## config.mk

```make
export PLATFORM = asap7
export DESIGN_NAME = fnd_scan_driver
export DESIGN_NICKNAME = d
export VERILOG_FILES = /design/src/rtl/fnd_pkg.sv /design/src/rtl/bcd_to_seg.sv /design/src/rtl/fnd_scan_driver.sv
export SDC_FILE = /design/constraint.sdc
export NUM_CORES = 1
export LEC_CHECK = 0
export BUFFER_PORTS_ARGS = -buffer_cell BUFx2_ASAP7_75t_R
export CORE_ASPECT_RATIO = 0.9
export CORE_MARGIN = 2
export CORE_UTILIZATION = 60
export CORNER = BC
export CTS_BUF_LIST = BUFx16f_ASAP7_75t_R
export DETAILED_ROUTE_END_ITERATION = 10
export PLACE_DENSITY = 0.82
export SYNTH_ARGS = -nofsm -noshare
export SYNTH_HDL_FRONTEND = slang
export SYNTH_SLANG_ARGS = --single-unit
```

## constraint.sdc

```tcl
# times in ps, capacitances in fF
create_clock -name i_Clk -period 376 [get_ports i_Clk]
set_input_delay 56.4 -clock i_Clk [delete_from_list [all_inputs] [get_ports i_Clk]]
set_output_delay 56.4 -clock i_Clk [all_outputs]
set_load 1 [all_outputs]
```

## src/rtl/fnd_pkg.sv

```systemverilog
// Shared types and constants for the seven-segment scan driver.
// Segment order is {g,f,e,d,c,b,a}, active-high; commons are active-low.
package fnd_pkg;

    typedef enum logic {
        S_DEAD = 1'b0,
        S_ON   = 1'b1
    } state_t;

    localparam logic [6:0] SEG_0    = 7'h3F;
    localparam logic [6:0] SEG_1    = 7'h06;
    localparam logic [6:0] SEG_2    = 7'h5B;
    localparam logic [6:0] SEG_3    = 7'h4F;
    localparam logic [6:0] SEG_4    = 7'h66;
    localparam logic [6:0] SEG_5    = 7'h6D;
    localparam logic [6:0] SEG_6    = 7'h7D;
    localparam logic [6:0] SEG_7    = 7'h07;
    localparam logic [6:0] SEG_8    = 7'h7F;
    localparam logic [6:0] SEG_9    = 7'h6F;
    localparam logic [6:0] SEG_DASH = 7'h40;
    localparam logic [6:0] SEG_OFF  = 7'h00;

    localparam logic [2:0] COM_OFF  = 3'b111;

endpackage

```

## src/rtl/bcd_to_seg.sv

```systemverilog
// Combinational BCD to seven-segment decoder; non-decimal codes show a dash.
module bcd_to_seg
    import fnd_pkg::*;
(
    input  logic [3:0] i_Bcd,
    output logic [6:0] o_Seg
);

    always_comb begin
        o_Seg = SEG_DASH;
        case (i_Bcd)
            4'd0:    o_Seg = SEG_0;
            4'd1:    o_Seg = SEG_1;
            4'd2:    o_Seg = SEG_2;
            4'd3:    o_Seg = SEG_3;
            4'd4:    o_Seg = SEG_4;
            4'd5:    o_Seg = SEG_5;
            4'd6:    o_Seg = SEG_6;
            4'd7:    o_Seg = SEG_7;
            4'd8:    o_Seg = SEG_8;
            4'd9:    o_Seg = SEG_9;
            default: o_Seg = SEG_DASH;
        endcase
    end

endmodule

```

## src/rtl/fnd_scan_driver.sv

```systemverilog
// Three-digit multiplexed FND driver: per-frame digit snapshot, dead-time
// between commons, leading-zero blanking and registered pin outputs.
module fnd_scan_driver
    import fnd_pkg::*;
#(
    parameter int unsigned ON_CLK   = 99_000,
    parameter int unsigned DEAD_CLK = 1_000,
    parameter int          DP_POS   = 1
) (
    input  logic       i_Clk,
    input  logic       i_Rst,
    input  logic [3:0] i_Dig0,
    input  logic [3:0] i_Dig1,
    input  logic [3:0] i_Dig2,
    input  logic       i_Blank,
    input  logic       i_Hold,
    output logic [2:0] o_Com,
    output logic [6:0] o_Seg,
    output logic       o_Dp
);

    localparam logic [19:0] ON_LAST   = 20'(ON_CLK - 1);
    localparam logic [19:0] DEAD_LAST = 20'(DEAD_CLK - 1);
    localparam logic [1:0]  DP_IDX    = 2'(DP_POS);

    state_t          state_reg, state_next;
    logic [19:0]     cnt_reg, cnt_next;
    logic [1:0]      idx_reg, idx_next;
    logic [2:0][3:0] shadow_reg, shadow_next, dig_in;
    logic [2:0]      zero_vec, prot_vec, blank_vec;
    logic            snap_en;
    logic [3:0]      cur_bcd;
    logic [6:0]      cur_seg;
    logic [2:0]      com_next;
    logic [6:0]      seg_next;
    logic            dp_next;

    assign dig_in  = {i_Dig2, i_Dig1, i_Dig0};
    assign snap_en = (state_reg == S_DEAD) && (idx_reg == 2'd0) &&
                     (cnt_reg == 20'd0) && !i_Hold;

    // A digit at or right of the lit decimal point is never blanked;
    // DP_POS = 3 means no decimal point, so nothing is protected.
    generate
        for (genvar gi = 0; gi < 3; gi++) begin : g_digit
            assign shadow_next[gi] = snap_en ? dig_in[gi] : shadow_reg[gi];
            assign zero_vec[gi]    = (shadow_next[gi] == 4'd0);
            assign prot_vec[gi]    = (DP_POS >= gi) && (DP_POS <= 2);
        end
    endgenerate

    assign blank_vec[2] = i_Blank & zero_vec[2] & ~prot_vec[2];
    assign blank_vec[1] = blank_vec[2] & zero_vec[1] & ~prot_vec[1];
    assign blank_vec[0] = 1'b0;

    always_comb begin
        state_next = state_reg;
        cnt_next   = cnt_reg + 20'd1;
        idx_next   = idx_reg;
        case (state_reg)
            S_DEAD: begin
                if (cnt_reg == DEAD_LAST) begin
                    cnt_next   = 20'd0;
                    state_next = S_ON;
                end
            end
            S_ON: begin
                if (cnt_reg == ON_LAST) begin
                    cnt_next   = 20'd0;
                    idx_next   = (idx_reg == 2'd2) ? 2'd0 : idx_reg + 2'd1;
                    state_next = S_DEAD;
                end
            end
            default: begin
                cnt_next   = 20'd0;
                idx_next   = 2'd0;
                state_next = S_DEAD;
            end
        endcase
    end

    // Outputs are computed from the next state so the pins change on the
    // same edge as the state/index transition.
    always_comb begin
        cur_bcd = 4'd0;
        case (idx_next)
            2'd0:    cur_bcd = shadow_next[0];
            2'd1:    cur_bcd = shadow_next[1];
            2'd2:    cur_bcd = shadow_next[2];
            default: cur_bcd = 4'd0;
        endcase
    end

    bcd_to_seg u_dec (
        .i_Bcd (cur_bcd),
        .o_Seg (cur_seg)
    );

    always_comb begin
        com_next = COM_OFF;
        seg_next = SEG_OFF;
        dp_next  = 1'b0;
        if (state_next == S_ON) begin
            com_next = ~(3'b001 << idx_next);
            seg_next = blank_vec[idx_next] ? SEG_OFF : cur_seg;
            dp_next  = (idx_next == DP_IDX);
        end
    end

    always_ff @(posedge i_Clk or posedge i_Rst) begin
        if (i_Rst) begin
            state_reg  <= S_DEAD;
            cnt_reg    <= 20'd0;
            idx_reg    <= 2'd0;
            shadow_reg <= '0;
            o_Com      <= COM_OFF;
            o_Seg      <= SEG_OFF;
            o_Dp       <= 1'b0;
        end else begin
            state_reg  <= state_next;
            cnt_reg    <= cnt_next;
            idx_reg    <= idx_next;
            shadow_reg <= shadow_next;
            o_Com      <= com_next;
            o_Seg      <= seg_next;
            o_Dp       <= dp_next;
        end
    end

endmodule
```

==> run_results.csv, run 1 <==
group,metric,value,unit
status,status,"complete, no violations",
clock_network,latest_clock_arrival_within_the_worst_skew_pair,33,ps
sta,timing.clock.skew,2.31,ps
place,port-buffer-count,26,
yosys,ys_top_cells_by_area,"DFFASRHQNx1_ASAP7_75t_R 45%, AO31x2_ASAP7_75t_R 4.9%, AND2x2_ASAP7_75t_R 4.8%, INVx1_ASAP7_75t_R 3.6%, NAND2x1_ASAP7_75t_R 3.6%",
clock_network,clk_pin_slew_worst_paths,10,ps
final_layout,largest_register_ff_count,20,
sta,worst-slew-pin-transition,126,ps
clock_network,number_of_buffers_between_clock_root_and_the_deepest_sink,2,
clock_network,cts-htree-levels,2,
grt,first_global_vias,2375,
final_layout,nNetsFinal,337,
yosys,synth_warnings,1,
clock_network,cts_inserted_buffers,5,
place,place_ws,43.1,ps
critical_path,worstReg2RegEnd,"cnt_reg[19]$_DFF_PP0_",
critical_path,timing.critical_path.from,"cnt_reg[3]$_DFF_PP0_",
sta,final_hold_viol_count,0,
sta,finalCritPeriodShare,89.6,%
floorplanning,top_level_i_o_count,27,
detailed_routing,vias_per_cell,6.75,
detailed_routing,drt_pass1_iterations,3,
worst_hold_path,min-delay-start,"shadow_reg[8]$_DFF_PP0_",
critical_path,worstSetupEndpointType,"register",
sta,fin_worst_hold_slack,39.4,ps
final_layout,ff_latch_area,17.4,sq um
sta,timing.fmax,2.97,GHz
sta,period_minus_slack,337,ps
sta,unrepaired_setup_endpoints_after_global_routing,"false",
job,max_cap_violations,0,
critical_path,crit_fanout,5,
yosys,synth_area,38.4,sq um
clock_network,post-cts-setup-buffer-count,0,
floorplanning,die-area,144,sq um
yosys,synth-seq-cells,46,
sta,finalSetupViolCount,0,
critical_path,cp-start-kind,"register",
yosys,synth_compound_gate_area_share,19.7,%
critical_path,reg2reg_depth,8,
floorplanning,floorplan.core_area,61.0,sq um
worst_hold_path,worstHoldPathType,"register to register",
clock_network,cts-resized-gates,0,
detailed_routing,first_iter_violations,101,
clock_network,postCtsHoldBufs,0,
power_and_ir_drop,finalPower,357,uW
sta,slack_of_the_critical_path,38.9,ps
detailed_routing,wl,660,um
final_layout,flow.area_growth_from_synthesis,17.3,%
grt,grt_max_degree,28,
yosys,combinational_family_with_the_most_area_after_synthesis,"simple AND/OR/NAND/NOR gates",
sta,final-max-slew-violation-count,0,
detailed_routing,ant_nets,0,
detailed_routing,route.detailed.drc,0,
yosys,yosys.area_share.adder,0,%
yosys,synthDominantAreaCellType,"DFFASRHQNx1_ASAP7_75t_R",
place,global_placement_routability_congestion,0.534,
yosys,synthesis.instances,252,
worst_hold_path,hold_end,"shadow_reg[8]$_DFF_PP0_",
yosys,yosys.area_share.simple,25.4,%
detailed_routing,routed_wire_length_per_instance,1.76,um
yosys,synth_xor_area_share,3.76,%
yosys,synth-seq-area-share,45.4,%
final_layout,multi_input_area,18.8,sq um
power_and_ir_drop,ir_drop,2.99,mV
power_and_ir_drop,power.leakage,0.0211,uW
yosys,post_synth_top_area_share,45.4,%
power_and_ir_drop,total_power_per_unit_cell_area,7940,mW/mm^2
critical_path,cp_data_arrival_time,356,ps
grt,global_route_wire_length_before_repair,1120,um
place,detailed_place_hpwl,511,um
floorplanning,start_util,62.9,%
critical_path,cp_data_required_time,394,ps
clock_network,clock_tree.root_cell,"BUFx16f_ASAP7_75t_R",
final_layout,final_layout_size_suffix_gt1_share,27.0,%
critical_path,r2r_slack,39,ps
grt,grtUsageTotal,5.79,%
yosys,netlist-cell-type-count,33,
sta,worst_slew_margin_relative_to_its_limit,60.7,%
sta,final.setup.tns,0,ps
grt,grt-ovfl-total,0,
floorplanning,die_y,11.6,um
final_layout,fillerInstances,316,
clock_network,tritoncts,"built",
worst_hold_path,holdPathStages,1,
yosys,post_synth.cell_area_avg,0.152,sq um
floorplanning,die_width,12.4,um
clock_network,cts_sinks,46,
final_layout,diodes,0,
critical_path,reg2reg_from,"cnt_reg[3]$_DFF_PP0_",
critical_path,critical_path_class,"register to register",
detailed_routing,via_count,2537,
floorplanning,rows,27,
cell usage in the layout (no fill, tap or decap), types with 2 or more instances in the layout:
| master | netlist | layout |
|---|---|---|
| AND4x1_ASAP7_75t_R | 12 | 12 |
| AO211x2_ASAP7_75t_R | 3 | 3 |
| AO221x1_ASAP7_75t_R | 4 | 4 |
| AO21x1_ASAP7_75t_R | 7 | 7 |
| OR2x2_ASAP7_75t_R | 5 | 5 |
| AO31x2_ASAP7_75t_R | 8 | 8 |
| TIEHIx1_ASAP7_75t_R | 1 | 46 |
| OA211x2_ASAP7_75t_R | 2 | 2 |
| OR3x1_ASAP7_75t_R | 11 | 11 |
| OA21x2_ASAP7_75t_R | 2 | 2 |
| AOI21x1_ASAP7_75t_R | 7 | 7 |
| BUFx16f_ASAP7_75t_R | 0 | 5 |
| AO32x1_ASAP7_75t_R | 3 | 3 |
| NOR2x1_ASAP7_75t_R | 3 | 3 |
| AND2x2_ASAP7_75t_R | 21 | 21 |
| AND3x1_ASAP7_75t_R | 11 | 11 |
| BUFx2_ASAP7_75t_R | 10 | 26 |
| OR5x1_ASAP7_75t_R | 8 | 8 |
| OAI21x1_ASAP7_75t_R | 10 | 10 |
| OR4x1_ASAP7_75t_R | 9 | 9 |
| DFFASRHQNx1_ASAP7_75t_R | 46 | 46 |
| XOR2x2_ASAP7_75t_R | 8 | 8 |
| INVx1_ASAP7_75t_R | 32 | 32 |
| NAND2x1_ASAP7_75t_R | 16 | 16 |
| AOI211x1_ASAP7_75t_R | 2 | 2 |
| AND5x1_ASAP7_75t_R | 3 | 3 |
synth_stat cells:
cell type and n:
AND2x2_ASAP7_75t_R 21, AND3x1_ASAP7_75t_R 11, AND4x1_ASAP7_75t_R 12, AND5x1_ASAP7_75t_R 3, AO211x2_ASAP7_75t_R 3, AO21x1_ASAP7_75t_R 7
AO221x1_ASAP7_75t_R 4, AO22x1_ASAP7_75t_R 1, AO31x2_ASAP7_75t_R 8, AO32x1_ASAP7_75t_R 3, AOI211x1_ASAP7_75t_R 2, AOI21x1_ASAP7_75t_R 7
AOI221x1_ASAP7_75t_R 1, BUFx2_ASAP7_75t_R 10, DFFASRHQNx1_ASAP7_75t_R 46, INVx1_ASAP7_75t_R 32, NAND2x1_ASAP7_75t_R 16, NAND3x1_ASAP7_75t_R 1
NOR2x1_ASAP7_75t_R 3, NOR2x2_ASAP7_75t_R 1, NOR3x1_ASAP7_75t_R 1, OA211x2_ASAP7_75t_R 2, OA21x2_ASAP7_75t_R 2, OA31x2_ASAP7_75t_R 1
OAI21x1_ASAP7_75t_R 10, OAI22x1_ASAP7_75t_R 1, OR2x2_ASAP7_75t_R 5, OR3x1_ASAP7_75t_R 11, OR4x1_ASAP7_75t_R 9, OR5x1_ASAP7_75t_R 8
TIEHIx1_ASAP7_75t_R 1, XNOR2x2_ASAP7_75t_R 1, XOR2x2_ASAP7_75t_R 8
worst max-delay path by stage:
stage                                       end  slack, ps  cells after the start
after floorplan           cnt_reg[19]$_DFF_PP0_         54                      8
after global placement    cnt_reg[19]$_DFF_PP0_         47                      8
after detailed placement  cnt_reg[19]$_DFF_PP0_         43                      8
after CTS                 cnt_reg[19]$_DFF_PP0_         40                      8
after global routing      cnt_reg[19]$_DFF_PP0_         30                      8
final                     cnt_reg[19]$_DFF_PP0_         39                      8
power by group:
part           switching (uW)  internal (uW)  total, uW
Combinational            20.3           13.2       33.5
Sequential               1.11            122        123
Clock                    75.4            125        201
Total                    96.8            261        357
cell families (layout without fill, tap and decap cells):
| family | after synthesis | after routing |
|---|---|---|
| simple gates | 102 | 102 |
| xor+xnor | 9 | 9 |
| buf+inv | 42 | 67 |
| flops | 46 | 46 |
| compound gates | 52 | 52 |
| other cells | 1 | 46 |
worst max-delay path, cell delays in order, from the launching register on:
cell	delay (ps)
DFFASRHQNx1_ASAP7_75t_R	56
OR5x1_ASAP7_75t_R	47
OR4x1_ASAP7_75t_R	39
OR3x1_ASAP7_75t_R	33
OR3x1_ASAP7_75t_R	34
OR4x1_ASAP7_75t_R	33
OR2x2_ASAP7_75t_R	25
OR4x1_ASAP7_75t_R	30
XOR2x2_ASAP7_75t_R	25
stage by stage:
step | utilization [%] | instance area, sq um | cells
5_1_grt | 73.8 | 45.0 | 376
3_5_place_dp | 70.8 | 43.2 | 368
3_3_place_gp | 70.8 | 43.2 | 368
2_1_floorplan | - | 40.4 | 297
6_report | 73.8 | 45.0 | 376
4_1_cts | 73.8 | 45.0 | 376
cell type report:
type                       instances  area share, %
multi-input combinational        163           41.7
sequential                        46           38.7
tie                               46           4.47
timing repair buffer              27           4.40
clock buffer                       5           3.56
tap                               54           3.50
inverter                          32           3.11
clock inverter                     3          0.518
metal layers:
metal | part of all wire (%) | vias to the layer above | track usage, % | wire length [um]
M3 | 48 | 131 | 11.1 | 318
M2 | 38 | 1398 | 13.3 | 249
M1 | - | 989 | - | -
M5 | 3.8 | 0 | 1.97 | 25
M4 | 10 | 19 | 2.02 | 67
M7 | 0 | - | 0 | 0
M6 | 0 | 0 | 0 | 0
(Power assumes the default switching activity.)
==> run 2, diff against run 1 <==
- CORE_UTILIZATION: 60 -> 38
- PLACE_DENSITY: 0.82 -> default
==> run_results.csv, run 2 (synthesized netlist as in run 1, its figures left out) <==
group,metric,value,unit
job,max_cap_violations,0,
sta,final.setup.tns,0,ps
critical_path,critical_path_class,"register to register",
clock_network,clock_tree.root_cell,"BUFx16f_ASAP7_75t_R",
sta,final_hold_viol_count,0,
clock_network,latest_clock_arrival_within_the_worst_skew_pair,34,ps
detailed_routing,first_iter_violations,57,
sta,final-max-slew-violation-count,0,
place,port-buffer-count,26,
detailed_routing,ant_nets,0,
clock_network,cts_sinks,46,
grt,grt-ovfl-total,0,
critical_path,cp_data_arrival_time,356,ps
clock_network,number_of_buffers_between_clock_root_and_the_deepest_sink,2,
critical_path,crit_buf_inv,0,
critical_path,timing.critical_path.cells,"OR5x1, OR4x1, OR3x1, OR3x1, OR4x1, OR2x2, OR4x1, XOR2x2",
final_layout,fillerInstances,475,
clock_network,clk_pin_slew_worst_paths,13,ps
critical_path,cp.depth,8,
grt,grtUsageTotal,4.33,%
clock_network,cts-htree-levels,2,
sta,finalSetupViolCount,0,
clock_network,postCtsHoldBufs,0,
detailed_routing,drt_pass1_iterations,2,
critical_path,critical_path.most_common_cell,"OR4x1_ASAP7_75t_R",
grt,grt_max_degree,33,
floorplanning,top_level_i_o_count,27,
final_layout,diodes,0,
sta,unrepaired_setup_endpoints_after_global_routing,"false",
detailed_routing,route.detailed.drc,0,
place,place.detailed.instances,382,
place,global_placement_routability_congestion,0.540,
floorplanning,floorplan.core_area,96.7,sq um
place,place_ws,43.1,ps
critical_path,critPathMaxStageDelay,57,ps
critical_path,cpMaxStageDelayCell,"DFFASRHQNx1_ASAP7_75t_R",
power_and_ir_drop,power.leakage,0.0211,uW
critical_path,cp-start-kind,"register",
final_layout,top_library_cells_by_usage_in_the_layout_fill_and_taps_aside,"46 x DFFASRHQNx1_ASAP7_75t_R, 46 x TIEHIx1_ASAP7_75t_R, 32 x INVx1_ASAP7_75t_R",
final_layout,nNetsFinal,337,
final_layout,final_cell_count_no_fill,390,
clock_network,post-cts-setup-buffer-count,0,
grt,global_route_wire_length_before_repair,1130,um
grt,first_global_vias,2314,
power_and_ir_drop,ir_drop,4.61,mV
floorplanning,die-area,198,sq um
critical_path,reg2reg_depth,8,
floorplanning,die_width,14.6,um
power_and_ir_drop,finalPower,361,uW
detailed_routing,wl,688,um
floorplanning,die_y,13.5,um
floorplanning,rows,34,
critical_path,timing.critical_path.max_delay_family,"simple AND/OR/NAND/NOR gates",
sta,worst-slew-pin-transition,203,ps
sta,worst_slew_margin_relative_to_its_limit,36.6,%
sta,timing.fmax,2.97,GHz
worst_hold_path,worstHoldPathType,"register to register",
sta,slack_of_the_critical_path,39.0,ps
sta,timing.clock.skew,3.63,ps
worst_hold_path,holdPathStages,1,
critical_path,cp_data_required_time,395,ps
final_layout,largest_register_ff_count,20,
detailed_routing,via_count,2516,
floorplanning,start_util,39.7,%
critical_path,crit_fanout,5,
clock_network,cts-resized-gates,0,
clock_network,cts_inserted_buffers,5,
power_and_ir_drop,total_power_per_unit_cell_area,7930,mW/mm^2
sta,period_minus_slack,337,ps
detailed_routing,routed_wire_length_per_instance,1.76,um
final_layout,flow.area_growth_from_synthesis,18.4,%
status,status,"complete, no violations",
critical_path,worstSetupEndpointType,"register",
place,detailed_place_hpwl,533,um
detailed_routing,vias_per_cell,6.45,
sta,finalCritPeriodShare,89.6,%
final_layout,final_layout_size_suffix_gt1_share,27.0,%
clock_network,tritoncts,"built",
-- run 2: changes by cell type in the layout (fill, tap and decap cells not counted) --
cell / previous run / this run
INVx3_ASAP7_75t_R: 1 / 0
INVx4_ASAP7_75t_R: 0 / 1
-- run 2: report_power, final --
group | switching [uW] | total (uW) | leakage [uW] | internal, uW
Sequential | 1.13 | 123 | 0.00498 | 122
Clock | 78.5 | 204 | 0.00181 | 126
Combinational | 20.3 | 33.5 | 0.0143 | 13.2
-- run 2: final timing paths --
| check | slack (ps) | to | from |
|---|---|---|---|
| min in group asynchronous | 72 | o_Dp$_DFF_PP0_ | i_Rst |
| worst min-delay path | 39 | shadow_reg[8]$_DFF_PP0_ | shadow_reg[8]$_DFF_PP0_ |
| worst max register to register | 39 | cnt_reg[19]$_DFF_PP0_ | cnt_reg[3]$_DFF_PP0_ |
| worst min register to register | 39 | shadow_reg[8]$_DFF_PP0_ | shadow_reg[8]$_DFF_PP0_ |
| worst max-delay path | 39 | cnt_reg[19]$_DFF_PP0_ | cnt_reg[3]$_DFF_PP0_ |
| max in group asynchronous | 221 | shadow_reg[6]$_DFF_PP0_ | i_Rst |
-- run 2: area by class of cell --
class                           count  area [sq um]  share of cell area [%]
Clock buffer                        5          1.60                    3.53
Clock inverter                      3         0.248                   0.545
Inverter                           32          1.40                    3.08
Multi-Input combinational cell    163          18.8                    41.3
Sequential cell                    46          17.4                    38.4
Tap cell                           68          1.98                    4.36
Tie cell                           46          2.01                    4.43
Timing Repair Buffer               27          1.98                    4.36
-- run 2: worst reg2reg max path: stages (launching register included) --
cell	delay (ps)
DFFASRHQNx1_ASAP7_75t_R	57
OR5x1_ASAP7_75t_R	48
OR4x1_ASAP7_75t_R	39
OR3x1_ASAP7_75t_R	33
OR3x1_ASAP7_75t_R	34
OR4x1_ASAP7_75t_R	33
OR2x2_ASAP7_75t_R	24
OR4x1_ASAP7_75t_R	29
XOR2x2_ASAP7_75t_R	25
-- run 2: metrics by stage --
step	hold WS [ps]	instance area, sq um	util [%]
2_1_floorplan	37.2	40.4	-
3_3_place_gp	39.9	43.6	45.1
3_5_place_dp	39.0	43.6	45.1
4_1_cts	40.3	45.4	47.0
5_1_grt	41.9	45.4	47.0
6_report	39.4	45.4	47.0
-- run 2: per-layer routing --
layer	up-vias	wire length [um]	track usage, %
M7	-	0	0
M1	989	-	-
M2	1403	304	10.9
M6	0	0	0
M5	0	20	1.05
M3	106	308	7.68
M4	18	54	1.60
